## src/rtl/tree_sum_accumulator_if.sv

```systemverilog
// rtl/tree_sum_accumulator_if.sv - beat input and result output handshake bundle
interface tree_sum_accumulator_if #(
    parameter int DATA_W = 32,
    parameter int ACC_W  = 32
);
    logic [DATA_W-1:0] in_data_i;
    logic              in_valid_i;
    logic              in_ready_o;
    logic [ACC_W-1:0]  out_data_o;
    logic              out_valid_o;
    logic              out_ready_i;

    modport slave (
        input  in_data_i,
        input  in_valid_i,
        input  out_ready_i,
        output in_ready_o,
        output out_data_o,
        output out_valid_o
    );

    modport master (
        output in_data_i,
        output in_valid_i,
        output out_ready_i,
        input  in_ready_o,
        input  out_data_o,
        input  out_valid_o
    );
endinterface

```

## src/rtl/tree_sum_accumulator.sv

```systemverilog
// rtl/tree_sum_accumulator.sv - accumulates K tree-adder sums per tile into a registered result
module tree_sum_accumulator #(
    parameter int DATA_W = 32,
    parameter int ACC_W  = 32,
    parameter int CNT_W  = 16
) (
    input  logic                 clk_i,
    input  logic                 rst_ni,
    input  logic                 clear_i,
    input  logic [CNT_W-1:0]     k_len_i,
    tree_sum_accumulator_if.slave bus,
    output logic                 busy_o,
    output logic [CNT_W-1:0]     beat_cnt_o
);

    generate
        if (ACC_W < DATA_W) begin : g_width_check
            $fatal(1, "tree_sum_accumulator: ACC_W must be >= DATA_W");
        end
    endgenerate

    typedef enum logic {IDLE = 1'b0, ACCUM = 1'b1} state_t;

    state_t               state_q;
    state_t               state_d;
    logic [ACC_W-1:0]     acc_q;
    logic [CNT_W-1:0]     cnt_q;
    logic [CNT_W-1:0]     len_q;
    logic [ACC_W-1:0]     out_data_q;
    logic                 out_valid_q;

    logic                 in_ready;
    logic                 accept;
    logic                 is_last;
    logic [CNT_W-1:0]     eff_len;
    logic [CNT_W-1:0]     cnt_inc;
    logic signed [ACC_W-1:0] in_ext;
    logic [ACC_W-1:0]     acc_base;
    logic [ACC_W-1:0]     sum;

    // Beat datapath: length resolution, last-beat detection and the running sum.
    // In IDLE the partial sum is treated as zero so a length-1 tile needs no special path.
    always_comb begin
        eff_len  = (k_len_i == '0) ? CNT_W'(1) : k_len_i;
        cnt_inc  = cnt_q + CNT_W'(1);
        in_ext   = ACC_W'($signed(bus.in_data_i));
        acc_base = (state_q == IDLE) ? '0 : acc_q;
        sum      = acc_base + ACC_W'(in_ext);
        accept   = bus.in_valid_i && in_ready;
        is_last  = (state_q == IDLE) ? (eff_len == CNT_W'(1)) : (cnt_inc == len_q);
    end

    // State register.
    always_ff @(posedge clk_i or negedge rst_ni) begin
        if (!rst_ni) begin
            state_q <= IDLE;
        end else begin
            state_q <= state_d;
        end
    end

    // Next state: enter ACCUM on a non-final first beat, leave on the final beat or abort.
    always_comb begin
        state_d = state_q;
        if (clear_i) begin
            state_d = IDLE;
        end else if (accept) begin
            state_d = is_last ? IDLE : ACCUM;
        end
    end

    // FSM outputs: acceptance is combinational so the last beat of a tile can land
    // in the same cycle the previous result drains.
    always_comb begin
        busy_o   = (state_q == ACCUM);
        in_ready = !clear_i && (!out_valid_q || bus.out_ready_i);
    end

    // Accumulator, beat counter, tile length and output register.
    always_ff @(posedge clk_i or negedge rst_ni) begin
        if (!rst_ni) begin
            acc_q       <= '0;
            cnt_q       <= '0;
            len_q       <= '0;
            out_data_q  <= '0;
            out_valid_q <= 1'b0;
        end else if (clear_i) begin
            acc_q       <= '0;
            cnt_q       <= '0;
            out_valid_q <= 1'b0;
        end else begin
            if (accept && state_q == IDLE) begin
                len_q <= eff_len;
            end
            if (accept && is_last) begin
                out_data_q  <= sum;
                out_valid_q <= 1'b1;
                acc_q       <= '0;
                cnt_q       <= '0;
            end else begin
                if (accept) begin
                    acc_q <= sum;
                    cnt_q <= cnt_inc;
                end
                if (out_valid_q && bus.out_ready_i) begin
                    out_valid_q <= 1'b0;
                end
            end
        end
    end

    assign bus.in_ready_o  = in_ready;
    assign bus.out_data_o  = out_data_q;
    assign bus.out_valid_o = out_valid_q;
    assign beat_cnt_o      = cnt_q;

endmodule

```

## src/flat_wrapper.sv

```systemverilog
// flat-port wrapper written by rule: the top's interface ports become plain ports
module tree_sum_accumulator_flat 
#(
    parameter int DATA_W = 32,
    parameter int ACC_W  = 32,
    parameter int CNT_W  = 16
)
  (clk_i, rst_ni, clear_i, k_len_i, busy_o, beat_cnt_o, bus_in_data_i, bus_in_valid_i, bus_out_ready_i, bus_in_ready_o, bus_out_data_o, bus_out_valid_o);
  tree_sum_accumulator_if #(.DATA_W(DATA_W), .ACC_W(ACC_W)) bus_i ();
  input  logic clk_i;
  input  logic rst_ni;
  input  logic clear_i;
  input  logic [CNT_W-1:0] k_len_i;
  output logic busy_o;
  output logic [CNT_W-1:0] beat_cnt_o;
  input wire logic [$bits(bus_i.in_data_i)-1:0] bus_in_data_i;
  input wire logic [$bits(bus_i.in_valid_i)-1:0] bus_in_valid_i;
  input wire logic [$bits(bus_i.out_ready_i)-1:0] bus_out_ready_i;
  output wire logic [$bits(bus_i.in_ready_o)-1:0] bus_in_ready_o;
  output wire logic [$bits(bus_i.out_data_o)-1:0] bus_out_data_o;
  output wire logic [$bits(bus_i.out_valid_o)-1:0] bus_out_valid_o;
  assign bus_i.in_data_i = bus_in_data_i;
  assign bus_i.in_valid_i = bus_in_valid_i;
  assign bus_i.out_ready_i = bus_out_ready_i;
  assign bus_in_ready_o = bus_i.in_ready_o;
  assign bus_out_data_o = bus_i.out_data_o;
  assign bus_out_valid_o = bus_i.out_valid_o;
  tree_sum_accumulator #(.DATA_W(DATA_W), .ACC_W(ACC_W), .CNT_W(CNT_W)) u_core (.clk_i(clk_i), .rst_ni(rst_ni), .clear_i(clear_i), .k_len_i(k_len_i), .bus(bus_i), .busy_o(busy_o), .beat_cnt_o(beat_cnt_o));
endmodule
```

## config.mk

```make
export PLATFORM = ihp-sg13g2
export DESIGN_NAME = tree_sum_accumulator_flat
export DESIGN_NICKNAME = d
export VERILOG_FILES = /design/src/rtl/tree_sum_accumulator_if.sv /design/src/rtl/tree_sum_accumulator.sv /design/src/flat_wrapper.sv
export SDC_FILE = /design/constraint.sdc
export NUM_CORES = 1
export LEC_CHECK = 0
export BUFFER_PORTS_ARGS = -buffer_cell sg13g2_buf_2
export CAP_MARGIN = 10
export CORE_MARGIN = 20
export CORE_UTILIZATION = 31
export DETAILED_ROUTE_END_ITERATION = 12
export PLACE_DENSITY = 0.54
export SYNTH_ARGS = -nofsm -noshare
export SYNTH_HDL_FRONTEND = slang
export SYNTH_SLANG_ARGS = --single-unit
```

## constraint.sdc

```tcl
create_clock -name clk_i -period 2.1 [get_ports clk_i]
set_clock_uncertainty 0.05 [all_clocks]
set_input_delay 0 -clock clk_i [delete_from_list [all_inputs] [get_ports clk_i]]
set_output_delay 0 -clock clk_i [all_outputs]
set_load 0.01 [all_outputs]
```

Word-level counts from Yosys, hierarchy flattened

Cells that the tools add are included.

Input bits: 53
Flip-flop bits (word level): 98
Output and inout port bits: 51

Equality and inequality tests: 2
Add/subtract/negate cells: 2
Reduce and logical (&&, ||, !) cells: 14
Mux-type cells: 15
Bitwise logic cells: 2

Operators by type and width:

| operator                                                          | number |
|---|---|
| 32-bit two-way mux                                                | 4 |
| 16-bit two-way mux                                                | 4 |
| 32-bit adder                                                      | 1 |
| 16-bit by 1-bit adder with 16-bit output (second input constant)  | 1 |
| 16-bit by 1-bit == test with 1-bit output (second input constant) | 1 |
| 16-bit == test                                                    | 1 |
| 16-bit logical NOT                                                | 1 |
| 1-bit two-way mux                                                 | 7 |
| 3-bit nonzero test                                                | 2 |
| 1-bit logical AND                                                 | 5 |
| 2-bit AND reduction                                               | 2 |
| 1-bit logical NOT                                                 | 2 |
| 1-bit inverter                                                    | 2 |
| 2-bit nonzero test                                                | 1 |
| 1-bit logical OR                                                  | 1 |

Logic depth before layout (Yosys ltp)

Gate-level depths: netlist of the first run.

Word-level depth: 7
Depth in mapped cells: 20

Worst setup path before layout of the first run

Ideal clock, no wire load.

Path type: register -> register
From: register u_core.cnt_q[0], in the netlist u_core.beat_cnt_o[0]
To: register u_core.acc_q[23]
Arrival: 2230 ps
Data required time: 1933 ps
Path buffers: 7
Cell stages (with the launch flop): 20
Path slack: -297 ps
Cells stage by stage: dfrbpq_1 > buf_16 > and3_1 > buf_8 > nand4_1 > buf_4 > nor4_2 > and3_1 > buf_2 > nand3_1 > xnor2_1 > nand4_1 > nor2b_2 > buf_8 > nor2b_2 > buf_8 > nand2_2 > buf_8 > o21ai_1 > a21o_1

Longest elaborated chain between the ends: 6
Elaborated cells between the ends (all ways): 7

Ends and longest elaborated chain:

| what                                       | line                        | text |
|---|---|---|
| from (decl)                                | tree_sum_accumulator.sv:27  | `logic [CNT_W-1:0] cnt_q;` |
| from (signal assigned)                     | tree_sum_accumulator.sv:103 | `cnt_q <= cnt_inc;` |
| 16-bit by 1-bit adder with 16-bit output * | tree_sum_accumulator.sv:45  | `cnt_inc = cnt_q + CNT_W'(1);` |
| 16-bit == test *                           | tree_sum_accumulator.sv:50  | `is_last = (state_q == IDLE) ? (eff_len == CNT_W'(1)) : (cnt_inc == len_q);` |
| 1-bit two-way mux *                        | tree_sum_accumulator.sv:50  |  |
| 1-bit logical AND *                        | tree_sum_accumulator.sv:95  | `if (accept && is_last) begin` |
| 32-bit two-way mux                         | tree_sum_accumulator.sv:95  |  |
| 32-bit two-way mux                         | tree_sum_accumulator.sv:87  | `end else if (clear_i) begin` |
| to (signal assigned)                       | tree_sum_accumulator.sv:102 | `acc_q <= sum;` |
| to (decl)                                  | tree_sum_accumulator.sv:26  | `logic [ACC_W-1:0] acc_q;` |

Every way passes the cells marked *; elsewhere a longest branch is shown, timed or not.
A chain may end at the register's enable or synchronous reset.

Worst setup path after layout of the first run

From: register u_core.acc_q[7]
To: register u_core.acc_q[31]

Longest elaborated chain between the ends: 5

Ends and longest elaborated chain:

| what               | line                        | text |
|---|---|---|
| 32-bit two-way mux | tree_sum_accumulator.sv:47  | `acc_base = (state_q == IDLE) ? '0 : acc_q;` |
| 32-bit adder       | tree_sum_accumulator.sv:48  | `sum = acc_base + ACC_W'(in_ext);` |
| 32-bit two-way mux | tree_sum_accumulator.sv:101 | `if (accept) begin` |
| 32-bit two-way mux | tree_sum_accumulator.sv:95  |  |
| 32-bit two-way mux | tree_sum_accumulator.sv:87  |  |

Every way passes these cells. The select of a mux whose other input is x is not followed.

==> results of run 1 <==
-- flip-flops by register name, indices dropped and copies added, names as in the netlist --
register	cells
u_core.len_q	16
u_core.bus.out_data_o	32
u_core.bus.out_valid_o	1
u_core.busy_o	1
u_core.beat_cnt_o	16
u_core.acc_q	32
-- worst max-delay path, cell delays in order, from the launching register on --
cell and delay [ns]:
dfrbpq_1 0.21, xor2_1 0.16, a22oi_1 0.09, o21ai_1 0.14, nand3_1 0.10, or2_1 0.14, a21o_1 0.14, a221oi_1 0.22
buf_8 0.14, nand3_1 0.13, buf_1 0.11, nor2b_1 0.06, a221oi_1 0.05, xnor2_1 0.17, o21ai_1 0.12, a21o_1 0.12
-- logic make-up (layout without fill, tap and decap cells) --
logic type      count (synthesis)  after routing  share of synthesized area, %
simple gates                  374            374                          23.9
compound gates                296            296                          21.2
buf+inv                       131            458                          7.96
flops                          98             98                          35.1
xor+xnor                       85             85                          9.02
mux                            21             21                          2.79
-- per-layer routing --
layer	GRT usage, %	vias to the layer above	wire (µm)	part of all wire, %
Metal1	-	4153	-	-
Metal2	16.7	3543	17800	53
Metal3	11.8	122	15200	45
Metal4	0.0841	0	589	1.8
Metal5	0	-	0	0
-- final timing paths --
kind,startpoint,endpoint,slack (ns)
max in group asynchronous,rst_ni,u_core.bus.out_data_o[12],1.47
setup / recovery,u_core.acc_q[7],u_core.acc_q[31],-0.18
min in group clk_i,bus_in_data_i[22],u_core.bus.out_data_o[22],0.03
hold / removal,rst_ni,u_core.acc_q[30],0.03
setup reg to reg,u_core.acc_q[7],u_core.acc_q[31],-0.18
hold reg to reg,u_core.bus.out_data_o[13],u_core.bus.out_data_o[13],0.23
-- area by class of cell --
cell class	count	share of cell area [%]
Clock buffer	18	4.25
Clock inverter	14	0.428
Inverter	32	0.999
Multi-Input combinational cell	776	45.1
Sequential cell	98	27.0
Timing Repair Buffer	394	22.2
-- cells in the final DEF (no fill, tap or decap), types with 12 or more instances in the layout --
cell / n
a21o_1: 21
a21oi_1: 42
a221oi_1: 12
a22oi_1: 44
and2_1: 26
and3_1: 15
buf_1: 208
buf_16: 21
buf_2: 129
buf_8: 26
dfrbpq_1: 92
dlygate4sd3_1: 25
inv_1: 44
mux2_1: 21
nand2_1: 77
nand2_2: 32
nand2b_1: 31
nand3_1: 34
nor2_1: 50
nor2b_1: 35
nor3_1: 17
o21ai_1: 166
xnor2_1: 52
xor2_1: 33
-- power breakdown --
| group | internal, µW | switching (µW) |
|---|---|---|
| combinational | 435 | 472 |
| sequential | 2690 | 78.0 |
| clock | 1170 | 644 |
| total | 4300 | 1190 |
-- per-stage QoR --
step	power (µW)	hold slack, ns	setup TNS, ns	setup WS [ns]	utilization, %
4_1_cts	5500	0.00377	-1.34	-0.175	40.0
5_1_grt	5720	0.0145	-7.00	-0.348	41.6
6_report	5490	0.0258	-1.15	-0.180	41.6
3_5_place_dp	3620	0.126	-1.81	-0.161	36.6
2_1_floorplan	3350	0.0456	-6.32	-0.231	-
3_3_place_gp	3620	0.121	-0.958	-0.131	36.6
-- what timing repair did --
| action | CTS | global route |
|---|---|---|
| hold endpoints to repair | 32 | 0 |
| resized for setup | 16 | 55 |
| hold buffers | 25 | 0 |
| pin swaps | 41 | 78 |
| endpoints found under the setup margin | 56 | 66 |
| setup buffers | 22 | 30 |
==> metrics.md, run 1 <==
| Metric | Value |
|---|---|
| Layout area overhead | 30.1% |
| R2R depth | 15 |
| Syn. warnings | 1 |
| Post-DRT Antenna Nets | 0 |
| # DRC | 0 |
| Antenna diodes | 0 |
| Overall Global Routing Usage | ~7.0% |
| Routability cong. | ~0.51 |
| Multi-input logic area | approximately 8000 µm² |
| Status | finished with violations |
| VDD IR-drop max | around 9 mV |
| Crit path capture type | flop |
| Worst setup margin | -0.180 ns |
| Count of cell types in the netlist | 33 |
| Clock slew at reported path FFs | ~0.040 ns |
| Count leader, synth | o21ai_1 |
| Fillers | between 2000 and 3000 |
| Final non-filler cell total | ~1300 |
| Mapped Cells | about 1000 |
| Root Driver | buf_8 |
| Initial core utilization | between 30% and 40% |
| Total grt overflow | 0 |
| Worst Tran Pin Value | between 0.5 and 0.6 ns |
| Crit share post-route | 109% |
| Vias | 7818 |
| DP Area | 15700 µm² |
| Initial antenna violation count | 0 |
| Slew headroom | 79.5% |
| Final Hold Viols | 0 |
| Synth area leader | dfrbpq_1 |
| Critical path required time | about 2.2 ns |
| Post-Route WL | ~34 mm |
| Pins over their fanout limit | 1 |
| Post-synthesis sequential area ratio | a little over a third |
| Top post-synthesis cells by count | o21ai_1 (166), nand2_1 (107), dfrbpq_1 (98) |
| Mapped Nets | about 1100 |
| Layout cell share with drive strength beyond 1 | between 10% and 20% |
| Vert. Die Dim | ~250 µm |
| DRT Pass-1 Iters | 4 |
| Largest cells by area after synthesis | dfrbpq_1 (35%), o21ai_1 (11%), nand2_1 (5.7%) |
| DP Wirelength | 26.1 mm |
| TAP cells | 0 |
| Slew Limit Fails | 0 |
| Placed cells | ~1200 |
| Post-synthesis cell area | 13700 µm² |
| P_leak | about 1.7 µW |
| CTS tree | done |
| Final min period | about 2.3 ns |
| First-pass GRT wire length | about 51 mm |
| Top cell type's share of synthesized area | roughly a third |
| Port bufs | 103 |
| Synth Flop Type | dfrbpq_1 |
| Failing checks | fanout limit, setup timing |
| Power density cells | 309 nW/µm² |
| Flops & latches, synth | between 90 and 100 |
| Total of max-cap violations | 0 |
| DR WL/cell | 25.2 µm |
| Iteration-0 DRC Markers | approximately 310 |
| DIE WIDTH | roughly 250 µm |
| Crit Path Class | reg2reg |
| Critical Path AT | 2.41 ns |
| CP Launch Type | flop |
| CTS Buf Count | 17 |
| CTS H-tree lvls | 4 |
| CTS max path bufs | 2 |
| Unrepaired setup endpoints after global routing | yes |
| Row cnt | between 50 and 60 |
| # clock sinks | 98 |
| Via-to-Cell Ratio | roughly 6 |
| Worst skew pair latency | around 0.31 ns |
| Worst hold-check path type | in2async |
| Core Region | between 40000 and 50000 µm² |
| Largest net degree at the start of global routing | 17 |
| # nets final | 1372 |
| I/O pin count | approximately 100 |
| Critical-path maximum fanout | 6 |
| Die ar. | ~63000 µm² |
| Syn_area_per_cell | ~14 µm² |
| Number of global-route vias before repair | 7894 |
| Final setup fails | 15 |
| Fmax | about 0.44 GHz |
| Register area | between 4000 and 5000 µm² |
| Fin area | approximately 18000 µm² |
Note: power is estimated with default switching activity, not from simulation.
==> run 2: changes to the inputs <==
==> constraint.sdc (replaced) <==
create_clock -name clk_i -period 2.05 [get_ports clk_i]
set_clock_uncertainty 0.05 [all_clocks]
set_input_delay 0 -clock clk_i [delete_from_list [all_inputs] [get_ports clk_i]]
set_output_delay 0 -clock clk_i [all_outputs]
set_load 0.01 [all_outputs]
==> run 2 against run 1 <==
  * Count of clock-buffer cells in the layout shrank 1
  * Largest power group unchanged
  * Worst setup slack lost 0.017 ns
  * Core utilization grew 0.70 points
  * Cell count grew 0.23%
  * First-iteration DRC count grew 6.1%
  * Via count shrank 0.83%
  * Total power grew 2.3%
  * Highest routed layer unchanged
  * Combinational power grew 3.4%
  * The run still ends with fanout limit, setup timing unresolved
  * Die area is the same
  * Sequential share of layout area shrank 0.42 points
==> metrics.md, run 2 (synthesized netlist as in run 1, its figures left out) <==
| Metric | Value |
|---|---|
| Status | finished with violations |
| Failing checks | fanout limit, setup timing |
| DRT Pass-1 Iters | 5 (+1) |
| First-pass GRT wire length | 51.2 mm (-0.36%) |
| Post-DRT Antenna Nets | 0 (unchanged) |
| Iteration-0 DRC Markers | 331 (+6.1%) |
| P_sw | 1210 µW (+1.4%) |
| Int Power | 4410 µW (+2.6%) |
| Sw Ratio | 21.5% (-0.18 points) |
| DIE WIDTH | 250 µm (unchanged) |
| Critical Path AT | 2.38 ns (-0.03 ns) |
| Place WS | -0.257 ns (-0.0950 ns) |
| Worst hold-check path type | in2reg |
| Vert. Die Dim | 250 µm (unchanged) |
| TAP cells | 0 (unchanged) |
| CTS tree | done |
| VDD IR-drop max | 7.49 mV (-17%) |
| P_leak | 1.65 µW (-0.50%) |
| CP Launch Type | flop |
| Hold path cells | 4 |
| Clock slew at reported path FFs | 0.03 ns (about the same) |
| Final setup fails | 31 (+16) |
| # DRC | 0 (unchanged) |
| DP Wirelength | 26.0 mm (-0.39%) |
| Critical-path maximum fanout | 6 (unchanged) |
| Antenna diodes | 0 (unchanged) |
| R2R depth | 18 (+3) |
| Total of max-cap violations | 0 (unchanged) |
| Unrepaired setup endpoints after global routing | yes |
| Commonest non-fill, non-tap cell in the layout | buf_1 |
| CTS Buf Count | 17 (unchanged) |
| Initial core utilization | 31.9% (unchanged) |
| Slew headroom | 76.6% (-2.9 points) |
| Crit path capture type | flop |
| I/O pin count | 104 (unchanged) |
| Clock share of power | 32.7% (-0.3 points) |
| # nets final | 1376 (+0.29%) |
| Final min period | 2.25 ns (-0.0326 ns) |
| Via-to-Cell Ratio | 5.81 (-1.1%) |
| Worst Tran Pin Value | 0.587 ns (+0.0721 ns) |
| Row cnt | 54 (unchanged) |
| Root Driver | buf_8 |
| Post-Route WL | 33.9 mm (+1.1%) |
| CTS H-tree lvls | 4 (unchanged) |
| Initial antenna violation count | 0 (unchanged) |
| Setup TNS | -1.87 ns (-0.724 ns) |
| Final Util | 42.2% (+0.70 points) |
| Flop pwr share | 50.6% (about the same) |
| Die ar. | 62500 µm² (unchanged) |
| Port bufs | 103 (unchanged) |
| Number of global-route vias before repair | 7737 (-2.0%) |
| CTS max path bufs | 2 (unchanged) |
| Critical path required time | 2.19 ns (-0.04 ns) |
| DR WL/cell | 25.4 µm (+0.88%) |
| Core Region | 42800 µm² (unchanged) |
| Gate power share | 16.7% (+0.2 points) |
| Slew Limit Fails | 0 (unchanged) |
| Fillers | 2713 (-1.2%) |
| Most frequent cells in the layout | buf_1 (199), o21ai_1 (166), buf_2 (132) |
| Vias | 7753 (-0.83%) |
| Routability cong. | 0.506 (-0.26%) |
| Layout area overhead | 32.3% |
| Power density cells | 311 nW/µm² (+0.62%) |
| Worst skew pair latency | 0.30 ns (about the same) |
| Total grt overflow | 0 (unchanged) |
| Layout cell share with drive strength beyond 1 | 19.7% (+1.2 points) |
| # clock sinks | 98 (unchanged) |
| Pins over their fanout limit | 1 (unchanged) |
| Overall Global Routing Usage | 6.99% (-0.036 points) |
| Crit share post-route | 110% (+1.1 points) |
| Crit Path Class | reg2reg |
| Final Hold Viols | 0 (unchanged) |
| Worst setup margin | -0.197 ns (-0.0174 ns) |
| Fmax | 0.445 GHz (+1.5%) |
| Largest net degree at the start of global routing | 17 (unchanged) |
[run 2: layout make-up]
cell class / instances / area, µm² / share of cell area [%]
Inverter: 32 / 176 / 0.973
Clock inverter: 14 / 76.2 / 0.421
Multi-Input combinational cell: 776 / 8040 / 44.4
Clock buffer: 17 / 749 / 4.14
Timing Repair Buffer: 398 / 4230 / 23.4
Sequential cell: 98 / 4820 / 26.6
[run 2: path summary, 6_finish.rpt]
path | start | endpoint | slack (ns)
max reg2reg | u_core.acc_q[9] | u_core.acc_q[29] | -0.20
min | bus_in_data_i[14] | u_core.bus.out_data_o[14] | 0.01
min reg2reg | u_core.bus.out_data_o[14] | u_core.bus.out_data_o[14] | 0.23
max in group asynchronous | rst_ni | u_core.bus.out_data_o[16] | 1.05
min in group asynchronous | rst_ni | u_core.beat_cnt_o[0] | 0.26
max | u_core.acc_q[9] | u_core.acc_q[29] | -0.20
[run 2: through the flow]
| step | hold WS (ns) | instance area [µm²] | power, µW | instances |
|---|---|---|---|---|
| 6_report | 0.0128 | 18100 | 5620 | 1335 |
| 5_1_grt | 0.0349 | 18100 | 5850 | 1335 |
| 4_1_cts | 0.00402 | 17400 | 5620 | 1319 |
| 3_5_place_dp | 0.131 | 15800 | 3720 | 1244 |
| 3_3_place_gp | 0.131 | 15800 | 3710 | 1242 |
| 2_1_floorplan | 0.0456 | 14200 | 3430 | 1005 |
[run 2: routing by layer]
metal   global-route usage, %  wire, µm  vias up
Metal1                      -         -     4180
Metal2                   17.7     18400     3447
Metal3                   11.0     14800      126
Metal4                      0       695        0
Metal5                      0         0        -
[run 2: worst max-delay path: stages, from the launching register on]
cell and delay, ns:
dfrbpq_2 0.20, buf_1 0.09, o21ai_1 0.10, nand3_1 0.10, o21ai_1 0.09, nand3_1 0.11, or2_1 0.13, a21o_1 0.14
a221oi_1 0.19, buf_8 0.13, nand3_1 0.10, buf_1 0.10, buf_2 0.08, nor3_2 0.12, nor2_1 0.07, nand4_1 0.04
buf_2 0.10, o21ai_1 0.07, a21o_1 0.12
[run 2: power by group through the flow]
stage          logic (µW)  clock network (µW)  registers, µW
2_1_floorplan         595                   0           2830
3_3_place_gp          846                   0           2860
3_5_place_dp          853                   0           2870
4_1_cts               906                1870           2850
5_1_grt              1040                1950           2860
6_report              939                1840           2850
[run 2: timing repair]
action / CTS / global route
hold buffers: 26 / 0
resized for setup: 35 / 70
gates cloned: 0 / 0
pin swaps: 48 / 58
setup buffers: 18 / 17
hold endpoints to repair: 37 / 0
setup endpoints to repair: 57 / 77
==> run 3: changes to the inputs <==
--- a/config.mk
+++ b/config.mk
@@ -5,12 +5,16 @@
 export SDC_FILE = /design/constraint.sdc
 export NUM_CORES = 1
 export LEC_CHECK = 0
+export ABC_CLOCK_PERIOD_IN_PS = 2050
 export BUFFER_PORTS_ARGS = -buffer_cell sg13g2_buf_2
 export CAP_MARGIN = 10
+export CELL_PAD_IN_SITES_DETAIL_PLACEMENT = 1
+export CELL_PAD_IN_SITES_GLOBAL_PLACEMENT = 2
 export CORE_MARGIN = 20
 export CORE_UTILIZATION = 31
 export DETAILED_ROUTE_END_ITERATION = 12
-export PLACE_DENSITY = 0.54
+export PLACE_DENSITY = 0.77
+export SLEW_MARGIN = 30
 export SYNTH_ARGS = -nofsm -noshare
 export SYNTH_HDL_FRONTEND = slang
 export SYNTH_SLANG_ARGS = --single-unit
==> run 3 against run 2 <==
  * The flow still finishes with violations (fanout limit, setup timing)
  * Count of clock-buffer cells in the layout unchanged
  * Wire length increased by 10%
  * Sequential power about the same
  * First-iteration DRC count grew 3.6%
  * Die area is the same
  * Combinational power up 8%
  * Worst setup slack worse by 0.055 ns
  * Cell count is 2.9% higher
  * Via count is 4.8% higher
  * Clock power is essentially flat
  * Non-clock buffer count is 39 higher
==> metrics.md, run 3 (synthesized netlist as in run 1, its figures left out) <==
| Metric | Value |
|---|---|
| Clock share of power | 32.5% (-0.2 points) |
| DR WL Metal4 | 350 µm (-50%) |
| # nets final | 1415 (+2.8%) |
| TAP cells | 0 (unchanged) |
| Core Region | 42800 µm² (unchanged) |
| CTS tree | done |
| Number of global-route vias before repair | 8476 (+9.6%) |
| Overall Global Routing Usage | 7.82% (+0.82 points) |
| Power density cells | 308 nW/µm² (-0.75%) |
| Crit share post-route | 112% (+2.7 points) |
| CTS H-tree lvls | 4 (unchanged) |
| Gate power share | 17.6% (+0.9 points) |
| CTS max path bufs | 2 (unchanged) |
| Die ar. | 62500 µm² (unchanged) |
| Iteration-0 DRC Markers | 343 (+3.6%) |
| First-pass GRT wire length | 57.3 mm (+12%) |
| Flop pwr share | 49.9% (-0.7 points) |
| P_leak | 1.51 µW (-8.7%) |
| Worst setup margin | -0.252 ns (-0.0550 ns) |
| DRT Pass-1 Iters | 4 (-1) |
| DIE WIDTH | 250 µm (unchanged) |
| Pins over their fanout limit | 1 (unchanged) |
| Critical Path AT | 2.43 ns (+0.05 ns) |
| Metal3 wire length | 15.8 mm (+6.7%) |
| Largest net degree at the start of global routing | 17 (unchanged) |
| Slew Limit Fails | 0 (unchanged) |
| CTS Buf Count | 17 (unchanged) |
| R2R Setup Slk | -0.25 ns (-0.06 ns) |
| DR WL/cell | 27.2 µm (+7.3%) |
| Status | finished with violations |
| Crit Path Class | reg2reg |
| Final Util | 43.2% (+0.95 points) |
| Vias | 8124 (+4.8%) |
| Wire length on Metal2 | 21.3 mm (+16%) |
| # DRC | 0 (unchanged) |
| Hold Worst Slack | 0.0221 ns (+0.00928 ns) |
| Final min period | 2.30 ns (+0.0550 ns) |
| Critical path required time | 2.18 ns (about the same) |
| Fmax | 0.434 GHz (-2.4%) |
| Row cnt | 54 (unchanged) |
| Slew headroom | 80.1% (+3.5 points) |
| Final Hold Viols | 0 (unchanged) |
| Post-Route WL | 37.4 mm (+10%) |
| DP Wirelength | 28.5 mm (+9.9%) |
| Vert. Die Dim | 250 µm (unchanged) |
| Most frequent cells in the layout | buf_1 (225), o21ai_1 (166), buf_2 (139) |
| Worst hold-check path type | in2reg |
| Placed cells | 1252 (+0.64%) |
| Total of max-cap violations | 0 (unchanged) |
| Crit path capture type | flop |
| Port bufs | 103 (unchanged) |
| Routability cong. | 0.512 (+1.2%) |
| Failing checks | fanout limit, setup timing |
| Clock slew at reported path FFs | 0.03 ns (about the same) |
| Layout area overhead | 35.2% |
| Post-DRT Antenna Nets | 0 (unchanged) |
| Final non-filler cell total | 1374 (+2.9%) |
| VDD IR-drop max | 11.8 mV (+58%) |
| Sw Ratio | 22.1% (+0.60 points) |
| Unrepaired setup endpoints after global routing | yes |
| Int Power | 4440 µW (+0.71%) |
| Total grt overflow | 0 (unchanged) |
| Commonest non-fill, non-tap cell in the layout | buf_1 |
| CP Launch Type | flop |
| Final setup fails | 64 (+110%) |
| P_sw | 1260 µW (+4.3%) |
| Initial core utilization | 31.9% (unchanged) |
| Via-to-Cell Ratio | 5.91 (+1.8%) |
| Worst Tran Pin Value | 0.498 ns (-0.0882 ns) |
| Root Driver | buf_8 |
| Initial antenna violation count | 0 (unchanged) |
| Fillers | 3110 (+15%) |
| Critical-path maximum fanout | 8 (+2) |
| Layout cell share with drive strength beyond 1 | 20.3% (+0.61 points) |
| I/O pin count | 104 (unchanged) |
| Worst skew pair latency | 0.31 ns (about the same) |
| Antenna diodes | 0 (unchanged) |
| # clock sinks | 98 (unchanged) |
[run 3: cell types whose count changed in the layout (fill, tap and decap cells not counted), sizes merged]
cell | previous run | this run
buf | 389 | 428
[run 3: worst paths after layout]
kind                                      startpoint  cells past startpoint                         to
max                                    u_core.busy_o                     15           u_core.acc_q[31]
min                                bus_in_data_i[21]                      4           u_core.acc_q[21]
max reg2reg                            u_core.busy_o                     15           u_core.acc_q[31]
min reg2reg                u_core.bus.out_data_o[14]                      2  u_core.bus.out_data_o[14]
max in group asynchronous                     rst_ni                      4       u_core.beat_cnt_o[4]
min in group asynchronous                     rst_ni                      2  u_core.bus.out_data_o[16]
[run 3: power by group through the flow]
stage / clock network [µW] / logic (µW) / registers [µW]
after floorplan: 0 / 595 / 2830
final: 1850 / 1010 / 2840
after global placement: 0 / 867 / 2860
after global routing: 1970 / 1110 / 2860
after CTS: 1890 / 950 / 2840
after detailed placement: 0 / 889 / 2870
[run 3: metrics by stage]
stage	setup TNS, ns	instance area, µm²	worst slack [ns]	total power [µW]
6_report	-5.69	18500	-0.252	5700
5_1_grt	-16.52	18500	-0.454	5930
4_1_cts	-2.59	17600	-0.174	5680
3_5_place_dp	-2.57	15900	-0.194	3760
3_3_place_gp	-1.04	15900	-0.126	3730
2_1_floorplan	-10.08	14200	-0.281	3430
[run 3: layout make-up]
cell class	count	area (µm²)	share of cell area [%]
clock inverters	14	76.2	0.412
flip-flops and latches	98	4820	26.0
repair buffers	437	4640	25.1
multi-input cells	776	8040	43.5
inverters	32	178	0.961
clock buffers	17	749	4.05
[run 3: layer usage]
metal   part of all wire [%]  vias up  global-route usage, %
Metal5                     0        -                      0
Metal4                  0.94        0                  0.112
Metal3                    42       70                   12.1
Metal2                    57     3799                   19.9
Metal1                     -     4255                      -
[run 3: repair_timing]
item | CTS | global route
resized for setup | 24 | 83
hold buffers | 24 | 2
setup endpoints to repair | 47 | 78
hold endpoints to repair | 30 | 6
pin swaps | 75 | 84
setup buffers | 59 | 34
[run 3: worst max-delay path: stages, from the launching register on]
cell	delay, ns
dfrbpq_2	0.20
buf_8	0.10
buf_8	0.07
and2_1	0.10
nand4_1	0.17
nand2b_1	0.13
and3_1	0.11
a21o_1	0.15
a221oi_1	0.19
buf_8	0.13
or3_1	0.08
and3_2	0.16
a221oi_1	0.08
xnor2_1	0.17
o21ai_1	0.13
a21o_1	0.12
